### src/rtl/mul_seq_arbiter.sv
// -----------------------------------------------------------------------------
// mul_seq_arbiter
//
// Round-robin arbiter in front of a sequential constant multiplier. When idle,
// it grants one requester, captures its operand, and then streams four result
// beats for that operand: x1, x3, x7 and x8. One beat is produced per advancing
// clock edge. A beat is held while it is valid and not yet accepted downstream.
//
// Ports
//   clk        in   single clock, rising edge
//   rst        in   asynchronous active-high reset
//   req        in   [NREQ]      per-requester request (held until granted)
//   data       in   [NREQ*DW]   packed operands, requester i at [i*DW +: DW]
//   gnt        out  [NREQ]      one-hot, one-cycle grant pulse
//   out        out  [DW+3]      current result beat
//   out_valid  out              out carries a beat this cycle
//   out_id     out  [clog2]     requester that owns out
//   out_step   out  [2]         0=x1, 1=x3, 2=x7, 3=x8
//   out_ready  in               downstream accepts out when valid && ready
//   busy       out              high while a job is in RUN
// -----------------------------------------------------------------------------
module mul_seq_arbiter #(
   parameter int NREQ = 4,
   parameter int DW   = 8,
   localparam int IDW = $clog2(NREQ),
   localparam int RW  = DW + 3
) (
   input  logic                 clk,
   input  logic                 rst,
   input  logic [NREQ-1:0]      req,
   input  logic [NREQ*DW-1:0]   data,
   output logic [NREQ-1:0]      gnt,
   output logic [RW-1:0]        out,
   output logic                 out_valid,
   output logic [IDW-1:0]       out_id,
   output logic [1:0]           out_step,
   input  logic                 out_ready,
   output logic                 busy
);

   typedef enum logic [0:0] {
      ST_IDLE = 1'b0,
      ST_RUN  = 1'b1
   } state_t;

   state_t            state_q;
   logic [1:0]        cnt_q;
   logic [DW-1:0]     op_q;
   logic [NREQ-1:0]   gnt_q;
   logic [RW-1:0]     out_q;
   logic              out_valid_q;
   logic [IDW-1:0]    out_id_q;
   logic [1:0]        out_step_q;
   logic              busy_q;
   logic [IDW-1:0]    last_grant_q;

   logic              advance_d;
   logic              arb_found_d;
   logic [IDW-1:0]    arb_winner_d;
   logic [DW-1:0]     arb_operand_d;

   // Result for a given step, widened first so that 8*op never truncates.
   // x3 and x7 use shift-and-subtract so no multiplier is needed.
   function automatic logic [RW-1:0] step_result(input logic [DW-1:0] op,
                                                 input logic [1:0]    step);
      logic [RW-1:0] ext;
      logic [RW-1:0] res;
      ext = {3'b000, op};
      case (step)
         2'd0:    res = ext;
         2'd1:    res = (ext << 2) - ext;
         2'd2:    res = (ext << 3) - ext;
         2'd3:    res = ext << 3;
         default: res = ext;
      endcase
      return res;
   endfunction

   // One-hot vector with a single bit set at position idx.
   function automatic logic [NREQ-1:0] onehot(input logic [IDW-1:0] idx);
      logic [NREQ-1:0] v;
      v = {{(NREQ-1){1'b0}}, 1'b1} << idx;
      return v;
   endfunction

   // The pipeline moves only when the current beat is empty or being taken.
   assign advance_d = ~out_valid_q | out_ready;

   // Round-robin search starting one past the last granted requester.
   always_comb begin
      logic [IDW-1:0] cand_v;
      arb_found_d  = 1'b0;
      arb_winner_d = '0;
      cand_v       = '0;
      for (int k = 1; k <= NREQ; k++) begin
         cand_v = IDW'((int'(last_grant_q) + k) % NREQ);
         if (!arb_found_d && req[cand_v]) begin
            arb_found_d  = 1'b1;
            arb_winner_d = cand_v;
         end else begin
            arb_found_d  = arb_found_d;
         end
      end
   end

   // Operand of the arbitration winner.
   assign arb_operand_d = data[arb_winner_d*DW +: DW];

   // Control FSM, step counter and all registered outputs.
   always_ff @(posedge clk or posedge rst) begin
      if (rst) begin
         state_q      <= ST_IDLE;
         cnt_q        <= 2'd0;
         op_q         <= '0;
         gnt_q        <= '0;
         out_q        <= '0;
         out_valid_q  <= 1'b0;
         out_id_q     <= '0;
         out_step_q   <= 2'd0;
         busy_q       <= 1'b0;
         last_grant_q <= IDW'(NREQ - 1);
      end else if (advance_d) begin
         // Grant is a pulse: cleared on every edge that does not grant.
         gnt_q <= '0;
         case (state_q)
            ST_IDLE: begin
               if (arb_found_d) begin
                  op_q         <= arb_operand_d;
                  gnt_q        <= onehot(arb_winner_d);
                  last_grant_q <= arb_winner_d;
                  out_q        <= step_result(arb_operand_d, 2'd0);
                  out_id_q     <= arb_winner_d;
                  out_step_q   <= 2'd0;
                  out_valid_q  <= 1'b1;
                  cnt_q        <= 2'd1;
                  state_q      <= ST_RUN;
                  busy_q       <= 1'b1;
               end else begin
                  // Nothing to do: drop valid, keep the last beat visible.
                  out_valid_q  <= 1'b0;
               end
            end
            ST_RUN: begin
               out_q       <= step_result(op_q, cnt_q);
               out_step_q  <= cnt_q;
               out_valid_q <= 1'b1;
               if (cnt_q == 2'd3) begin
                  // Last beat issued; next advancing edge may arbitrate again.
                  cnt_q   <= 2'd0;
                  state_q <= ST_IDLE;
                  busy_q  <= 1'b0;
               end else begin
                  cnt_q   <= cnt_q + 2'd1;
               end
            end
            default: begin
               state_q     <= ST_IDLE;
               cnt_q       <= 2'd0;
               busy_q      <= 1'b0;
               out_valid_q <= 1'b0;
            end
         endcase
      end else begin
         // Stalled: everything holds except the grant pulse, which must end.
         gnt_q <= '0;
      end
   end

   assign gnt       = gnt_q;
   assign out       = out_q;
   assign out_valid = out_valid_q;
   assign out_id    = out_id_q;
   assign out_step  = out_step_q;
   assign busy      = busy_q;

endmodule

### config.mk
export PLATFORM = asap7
export DESIGN_NAME = mul_seq_arbiter
export DESIGN_NICKNAME = d
export VERILOG_FILES = /design/src/rtl/mul_seq_arbiter.sv
export SDC_FILE = /design/constraint.sdc
export NUM_CORES = 1
export LEC_CHECK = 0
export ABC_AREA = 1
export BUFFER_PORTS_ARGS = -buffer_cell BUFx4_ASAP7_75t_R
export CORE_AREA = 2 2 11.2 11.4
export CORNER = TC
export CTS_CLUSTER_SIZE = 12
export DETAILED_ROUTE_END_ITERATION = 6
export DIE_AREA = 0 0 13.2 13.4
export GPL_ROUTABILITY_DRIVEN = 0
export PLACE_DENSITY_LB_ADDON = 0.1
export SETUP_SLACK_MARGIN = 40.0
export SLEW_MARGIN = 40
export SYNTH_ARGS = -nofsm -noshare
export SYNTH_HDL_FRONTEND = slang
export SYNTH_SLANG_ARGS = --single-unit
### constraint.sdc
# times in ps, capacitances in fF
create_clock -name clk -period 1180 [get_ports clk]
set_input_delay 236 -clock clk [delete_from_list [all_inputs] [get_ports clk]]
set_output_delay 236 -clock clk [all_outputs]
set_load 2 [all_outputs]
After elaboration in Yosys (flattened, before gate mapping)
Cells that the tools add are included.
- flip-flop bits (word level): 34
- input port bits: 39
- output and inout port bits: 21
- word-level logic and storage cells: 75
- add/sub/neg operators: 7
- $lt $le $gt $ge: 4
- eq/ne operators: 5
- shifts and indexed selects: 2
- mux-type cells: 34
- bitwise logic cells: 3
- reductions and logical operators: 10
- operators by type and width (operator ; number):
    $pmux W11 S4 ; 1
    $shiftx A32 B6 Y8 ; 1
    $pmux W11 S2 ; 1
    $mux W2 ; 7
    $lt A2 B3 Y1 const B ; 4
    $mux W1 ; 12
    $mux W4 ; 3
    $mux W11 ; 1
    $sub A10 B8 Y11 ; 1
    $sub A11 B8 Y11 ; 1
    $bmux W1 S2 ; 4
    $pmux W2 S2 ; 2
    $add A2 B1 Y2 const B ; 3
    $pmux W1 S2 ; 3
    $reduce_and A3 Y1 ; 2
    $add A2 B2 Y2 const B ; 2
    $eq A2 B2 Y1 const B ; 2
    $shl A1 B2 Y4 const A ; 1
    $logic_and A1 B1 Y1 ; 3
    $logic_not A1 Y1 ; 3
    $eq A2 B1 Y1 const B ; 1
    $logic_not A2 Y1 ; 1
    $ne A2 B1 Y1 const B ; 1
    $ne A2 B2 Y1 const B ; 1
    3 further kinds ; 4

Longest topological paths before layout
Gate-level depths: netlist of run 1.
- word-level depth: 17
- mapped depth: 15
- gate-level depth less buffers: 14

Least setup slack after synthesis of run 1
Ideal clock, no wire load.
- kind: input to register
- from: in req[1]
- to: reg out_q[3], in the netlist out[3]
- library setup time: 24.3 ps
- arrival: 472.5 ps
- required time: 1155.7 ps
- setup slack: 683.2 ps
- cell stages on the path: 12
- buffers on the path: 1
- path through: NOR2x1 > NOR2x1 > NAND2x1 > NAND2x2 > NOR2x2 > OAI21x1 > NAND2x2 > BUFx12f > NAND2x2 > AOI21x1 > NOR3x1 > OAI21x1
- cells in the longest elaborated chain, start to end: 15
- elaborated cells between the ends (all ways): 27
- classes of those cells: eq/ne: 1; shift: 1; mux: 18; reduce/logical: 7
- ends and longest elaborated chain (what ; RTL line ; text):
    start: declaration ; 30 ; input logic [NREQ-1:0] req,
    $bmux W1 S2 ; 97 ; if (!arb_found_d && req[cand_v]) begin
    $mux W1 (implied by the code) ; 97 ;
    $mux W1 ; 97 ;
    $logic_not A1 Y1 ; 97 ;
    $logic_and A1 B1 Y1 ; 97 ;
    $mux W1 ; 97 ;
    $logic_not A1 Y1 ; 97 ;
    $logic_and A1 B1 Y1 ; 97 ;
    $mux W1 ; 97 ;
    $logic_not A1 Y1 ; 97 ;
    $logic_and A1 B1 Y1 ; 97 ;
    $mux W2 ; 97 ;
    $shiftx A32 B6 Y8 ; 107 ; assign arb_operand_d = data[arb_winner_d*DW +: DW];
    $mux W11 ; 127 ; if (arb_found_d) begin
    $pmux W11 S2 ; 125 ; case (state_q)
    end signal: assignment ; 131 ; out_q <= step_result(arb_operand_d, 2'd0);
    end signal: assignment ; 144 ; out_q <= step_result(op_q, cnt_q);
    end: declaration ; 50 ; logic [RW-1:0] out_q;
Several ways; a longest one is shown, not always the timed one. The select of a mux whose other input is x is not followed.
A chain may end at the register's enable or synchronous reset.

Worst setup path after layout of run 1
- from: in req[2]
- to: reg op_q[3]
- cells in the longest elaborated chain, start to end: 13
- elaborated cells between the ends (all ways): 24
- classes of those cells: shift: 1; mux: 16; reduce/logical: 7
- ends and longest elaborated chain (what ; RTL line ; text):
    $bmux W1 S2 ; 97 ;
    $mux W1 (implied by the code) ; 97 ;
    $mux W1 ; 97 ;
    $logic_not A1 Y1 ; 97 ;
    $logic_and A1 B1 Y1 ; 97 ;
    $mux W1 ; 97 ;
    $logic_not A1 Y1 ; 97 ;
    $logic_and A1 B1 Y1 ; 97 ;
    $mux W1 ; 97 ;
    $logic_not A1 Y1 ; 97 ;
    $logic_and A1 B1 Y1 ; 97 ;
    $mux W2 / $mux W1 (equally long branches) ; 97 ;
    $shiftx A32 B6 Y8 / $reduce_and A3 Y1 (equally long branches) ; n/a ;
    end signal: assignment ; 128 ; op_q <= arb_operand_d;
    end: declaration ; 48 ; logic [DW-1:0] op_q;
Several ways; a longest one is shown, not always the timed one. The select of a mux whose other input is x is not followed.

==> results of run 1 <==
critical path: stages:
cell	delay [ps]
BUFx4	24
INVx1	14
OAI21x1	28
NOR2x2	23
NAND2x1	23
NOR2x2	15
NAND2x1	12
INVx1	12
NOR2x1	54
INVx1	81
AOI21x1	42
NOR2x1	23
AOI21x1	14
metal layers:
layer / global-route usage / vias up / wire length [um]
M6: 0 / 0 / 0
M7: 0 / - / 0
M3: 0.122 / 161 / 425
M4: 0.0280 / 30 / 95
M1: - / 1320 / -
M2: 0.137 / 1707 / 338
M5: 0.0195 / 0 / 33
power by group through the flow:
stage / Sequential, mW / Clock [mW] / Combinational, mW
final: 0.0679 / 0.0229 / 0.297
after global routing: 0.0690 / 0.0242 / 0.314
after CTS: 0.0704 / 0.0231 / 0.296
after detailed placement: 0.0715 / 0 / 0.295
after global placement: 0.0714 / 0 / 0.291
after floorplan: 0.0645 / 0 / 0.268
cells in the final DEF, fill, tap and decap left out, types with 6 or more instances in the layout:
cell	count
BUFx4	59
XOR2x2	6
INVx1	59
TIEHIx1	34
OAI21x1	29
BUFx2	6
NOR2x1	46
AND2x2	9
NAND2x2	15
AO21x1	15
OA21x2	8
DFFASRHQNx1	34
AOI21x1	41
NOR3x1	6
NAND2x1	60
AND3x1	9
final timing paths:
kind / depth (start not counted) / slack [ps] / endpoint / from
max: 13 / 602 / op_q[3] / req[2]
min: 1 / 56 / out[10] / out[10]
max reg2reg: 13 / 678 / op_q[3] / last_grant_q[0]
min reg2reg: 1 / 56 / out[10] / out[10]
max in group asynchronous: 3 / 896 / last_grant_q[0] / rst
min in group asynchronous: 3 / 218 / out_step[1] / rst
metrics by stage:
| step | cells | utilization |
|---|---|---|
| after floorplan | 403 | - |
| after global placement | 521 | 0.636 |
| after detailed placement | 524 | 0.641 |
| after CTS | 532 | 0.651 |
| after global routing | 534 | 0.655 |
| final | 534 | 0.655 |
state kept, by name, indices dropped and copies added, names as in the netlist:
name,cells
last_grant_q,2
out_id,2
out_valid,1
out_step,2
gnt,4
busy,1
cnt_q,2
op_q,8
out,11
state_q,1
logic make-up (layout without fill, tap and decap cells):
family                   Yosys count  count (layout)
adder cells (fa/ha/maj)            1               1
other                              1              34
AO/OA/AOI/OAI                    101             101
AND/OR/NAND/NOR                  153             153
buffers and inverters             71             134
flip-flops                        34              34
XOR/XNOR                           9               9
layout make-up:
class	instances	area, um^2
clock buffer	8	0.816
fill	478	28.9
inverter	61	2.73
multi-input combinational	264	28.1
sequential	34	12.9
tap	68	1.98
tie	34	1.49
timing repair buffer	65	6.84
==> impl_summary.md, run 1 <==
Status
The run finished with clean final reports.

Die
In this run the standard cell core region covers 83.8 um^2. The die is 13.4 um tall. The overall die width is 13.2 um. The die covers 177 um^2. For this configuration, the core starts out at a cell density of 0.537.

The I/O pin count is 60. After floorplanning, the core was divided into 34 placement rows.

Place
The number of buffers added on ports is 59. The total placed instance area is 53.7 um^2. The placed wire-length estimate is 760 um. The worst setup timing slack at the placement stage is 536 ps.

STA
The worst slew margin relative to its limit is 0.599. Setup slack on the critical path of the routed design comes to 602 ps. Based on the critical path, the design can be clocked at up to 1730 MHz. Setup repair after global routing left no endpoint under its margin.

Summed over all failing endpoints, the final setup total negative slack is 0 ps. On the final layout, the worst hold slack is 56.1 ps. The share of the cycle needed by the critical path after routing is 0.490.

The final hold violation count was 0. The worst clock skew is 5.00 ps. The max-slew violation count came to 0. For the pin with the worst max-slew slack, the measured transition is 128 ps.

The minimum clock period after layout is 578 ps. The number of endpoints failing setup at the final stage is 0.

Route
The total routed wirelength is 892 um. After detailed routing, the average wire length per cell comes to 1.67 um. The total via count in the routed design is 3218. The via-per-instance ratio is 6.03.

The first detailed-routing pass took 4 iterations. The number of nets still failing antenna checks after routing is 0. The remaining design rule violation count is 0. The number of violations reported at the end of detailed-routing iteration 0 is 86.

Layout
The finished cells cover 54.9 um^2. Of the cells placed in the final design, the portion with a size suffix greater than 1 is 0.264. The number of antenna diodes in the final layout is 0. At the end of the flow, the number of nets in the layout was 505. The relative area change from synthesis to final layout is 21.9%.

Clock network
The number of levels the H-tree was split into is 2. The clock net in this run drives a total of 34 sinks. The clock passes through at most 2 buffers. CTS placed an instance of BUFx2 at the clock tree root.

After clock tree synthesis, the clock-pin slew on the worst setup and hold paths is 33 ps. After clock tree synthesis, the setup repair step added 0 buffers. Buffers inserted during clock tree synthesis total 5. Hold repair after CTS inserted 0 buffers.

The number of gates resized after CTS was 0. The TritonCTS clock tree is done. At the later pin of the worst-skew pair, clock insertion delay measures 52 ps.

Logic synthesis
The share of synthesized area occupied by flip-flops and latches is 0.286. The compound-gate portion of the synthesized area came to 0.253. A synthesized cell averages 0.122 um^2.

Summed over all instances, the cell type with the most area after synthesis is DFFASRHQNx1. Synthesis produced a netlist whose cell count is 370. By area, the combinational part of the netlist is dominated by simple AND/OR/NAND/NOR gates. The commonest cells after synthesis are NAND2x1, INVx1, NOR2x1, AOI21x1, DFFASRHQNx1. The most used flip-flop cell after synthesis is DFFASRHQNx1. The synthesized design contains 34 register bits.

The number of different library cells used by synthesis comes to 30. The synthesized netlist occupies a cell area of 45.0 um^2. The area share of the largest cell type after synthesis is 0.286. Of the total synthesized cell area, the portion taken by XOR and XNOR cells is 0.0321. The most frequently used cell type in the post-synthesis netlist is NAND2x1.

For this run, the number of Yosys warnings is 1. The async set-reset flop share out of synthesis is 1.00. Of the total synthesized cell area, the portion taken by AND, OR, NAND and NOR gates is 0.335.

Of the total synthesized cell area, the portion taken by full adders, half adders and majority gates is 0.00454. By area the synthesized netlist is led by DFFASRHQNx1, NAND2x1, AOI21x1.

Setup path
The arrival time at the worst endpoint is 610 ps. STA classifies the critical path startpoint as a primary input. The worst setup path is captured at a flop. Of all nets on the critical path, the largest fanout is 11. The type of the setup path with the least slack is primary input to flop. For the worst setup path, the data required time is 1212 ps.

GRT
For this run, the total global-route usage over all layers was measured as 0.0628. Entering global routing, the biggest net connects 35 pins. The number of global-route vias before repair came to 3074. Global routing finished with a remaining overflow of 0. The wire length of the first global-routing pass is 1.48 mm.

Min path
The min-delay analysis places its worst path in the category flop to flop.

Power
In this run the power spent charging and discharging nets is 0.206 mW. The power density over the cells is 7080 nW/um^2. The share of power burned in combinational logic is 0.766. The part of the total power dissipated in sequential elements is 0.175. The internal power of the cells totals 0.182 mW.

The worst supply voltage drop on vdd is 2.16 mV. In this run the static leakage power is 37.6 nW. The post-route total power is 0.388 mW. The switching portion of total power is 0.532. Of the total power, the clock network draws 0.059.

Flow run
The total of max-cap violations is 0.
(Power assumes the default switching activity.)
==> run 2: changes to the inputs <==
==> constraint.sdc (replaced) <==
# times in ps, capacitances in fF
create_clock -name clk -period 598 [get_ports clk]
set_input_delay 119.6 -clock clk [delete_from_list [all_inputs] [get_ports clk]]
set_output_delay 119.6 -clock clk [all_outputs]
set_load 2 [all_outputs]
==> run 2 against run 1 <==
Against the previous run: critical path depth decreased by 2; sequential power increased by 99%; largest cell class unchanged; sequential cell count unchanged; first-iteration DRC count up 17%; count of clock-buffer cells in the layout stayed put; combinational power rose by 95%.
==> impl_summary.md, run 2 (same netlist as run 1, synthesis figures left out) <==
Status
The flow ran to the end, and the final reports show no timing, DRC or antenna violations.

Layout
In the final layout, the multi-input gates occupy 28.1 um^2. The most frequent standard cell in the layout excluding fill and tap cells is NAND2x1. The ratio of cells with drive above 1 in the final layout is 0.261. For this run, the share of the core covered by cells in the final layout is 0.649.

The number of nets in the layout is 503. The number of inserted filler cells in the final layout is 495. In the layout the commonest cells are NAND2x1, INVx1, BUFx4. The count of cells in the finished layout, fillers not included, comes to 532. The area growth from synthesis to layout is 20.8%. The flip-flop count of the largest register after layout is 11.

The number of antenna diodes in the final layout is 0. The register cell area after layout is 12.9 um^2.

Clock network
The buffer type at the clock tree root is BUFx2. The number of post-CTS setup repair buffers is 0. The tree built by TritonCTS fans out to 34 sinks. Counting the buffers created by CTS gives 5. The number of levels the H-tree was split into is 2. TritonCTS built the clock tree. The number of hold buffers added after CTS was 0. In this run the deepest clock path goes through 2 buffers. The later pin in the worst-skew pair is clocked with a latency of 52 ps. The clock slew at the register clock pins of the worst setup and hold paths is 34 ps. Once the clock tree was built, the resizer swapped 0 gates to a different size.

STA
The final worst hold slack is 56.9 ps. Setup repair after global routing left no endpoint under its margin. The final hold violation count is 0.

The number of endpoints failing setup at the final stage is 0. Between clock sinks in the finished design, the worst skew comes to 5.26 ps. The share of the cycle needed by the critical path after routing is 0.786. The minimum clock period after layout is 470 ps. The worst-case setup margin in the final layout is 128 ps. For the pin with the worst max-slew slack, the measured transition is 127 ps. The setup TNS is 0 ps. The max-slew violation count is 0.

Headroom to the max-slew limit came out at 0.602. The timing-limited maximum frequency is 2130 MHz.

Power
The worst supply voltage drop on vdd is 4.34 mV. The analysis attributes to cell leakage a power of 36.6 nW. For this design the ratio of total power to cell area is 14000 nW/um^2.

Setup path
The type of the setup path with the least slack is flop to flop. Data on the critical path is required at its endpoint by 642 ps. STA classifies the critical path startpoint as a flop. The arrival time at the worst endpoint is 514 ps.

The maximum fanout count along the critical path is 18. STA classifies the critical path endpoint as a flop.

GRT
The largest net degree at the start of global routing is 35. For this run, the total global-route usage over all layers was measured as 0.0632. The total congestion overflow is 0. The number of global-route vias before repair came to 3045.

The wire length of the first global-routing pass is 1.48 mm.

Route
The per-cell routed wire length is 1.71 um. Summed over all layers, the routed wires come to 911 um. The total via count in the routed design is 3243. The number of optimization iterations in the first detailed-route pass is 2. The detail route stage leaves a number of antenna-violating nets equal to 0. The first routing iteration left 101 violations.

In the routed layout, each cell is associated on average with a via count of 6.10. The remaining design rule violation count is 0.

Die
The floorplan has 34 rows. The floorplan step set the die height to 13.4 um. The overall die width is 13.2 um. The core region is 83.8 um^2. The initial utilization of the core area, before any placement, comes to 0.537. The I/O pin count is 60. The die outline area is 177 um^2.

Place
In this run, placement finished with an instance count of 524. Timing analysis after detailed placement gives a worst setup slack of 121 ps. The placed wire-length estimate is 761 um. Buffers placed on the I/O ports in this run total 59.

Flow run
The total of max-cap violations is 0.

Min path
The tightest min-delay check is of the flop to flop type.
## run 2: worst paths after layout
check | startpoint | end | slack (ps) | cells after the start
setup / recovery | last_grant_q[0] | op_q[3] | 128 | 11
hold / removal | out[10] | out[10] | 57 | 1
setup reg to reg | last_grant_q[0] | op_q[3] | 128 | 11
hold reg to reg | out[10] | out[10] | 57 | 1
max in group asynchronous | rst | last_grant_q[0] | 431 | 3
min in group asynchronous | rst | out_step[1] | 102 | 3
## run 2: critical path, cell delays in order (launching register included)
cell	delay (ps)
DFFASRHQNx1	100
BUFx3	49
NAND2x2	19
OAI21x1	23
NOR2x2	20
AND3x1	40
NOR2x2	48
NAND2x1	33
NOR2x1	34
BUFx3	52
NOR2x1	21
AOI21x1	12
## run 2: report_power, final
part           internal [mW]  total (mW)  switching (mW)
clock                 0.0227      0.0455          0.0228
sequential             0.106       0.135          0.0290
combinational          0.225       0.580           0.355
## run 2: metrics by stage
stage	cell area [um^2]	power, mW
after CTS	54.4	0.765
after global placement	53.6	0.717
after detailed placement	53.6	0.720
after floorplan	46.5	0.657
final	54.4	0.761
after global routing	54.4	0.796
## run 2: area by class of cell
cell class,instances,share of cell area
Inverter,61,0.0501
Sequential cell,34,0.237
Tie cell,34,0.0273
Clock buffer,8,0.0150
Tap cell,68,0.0365
Timing Repair Buffer,63,0.117
Multi-Input combinational cell,264,0.517
## run 2: metal layers
layer | wire (um) | vias up | track usage
M7 | 0 | - | 0
M6 | 0 | 0 | 0
M5 | 35 | 0 | 0.0209
M4 | 87 | 33 | 0.0278
M3 | 425 | 140 | 0.120
M2 | 363 | 1754 | 0.140
M1 | - | 1316 | -
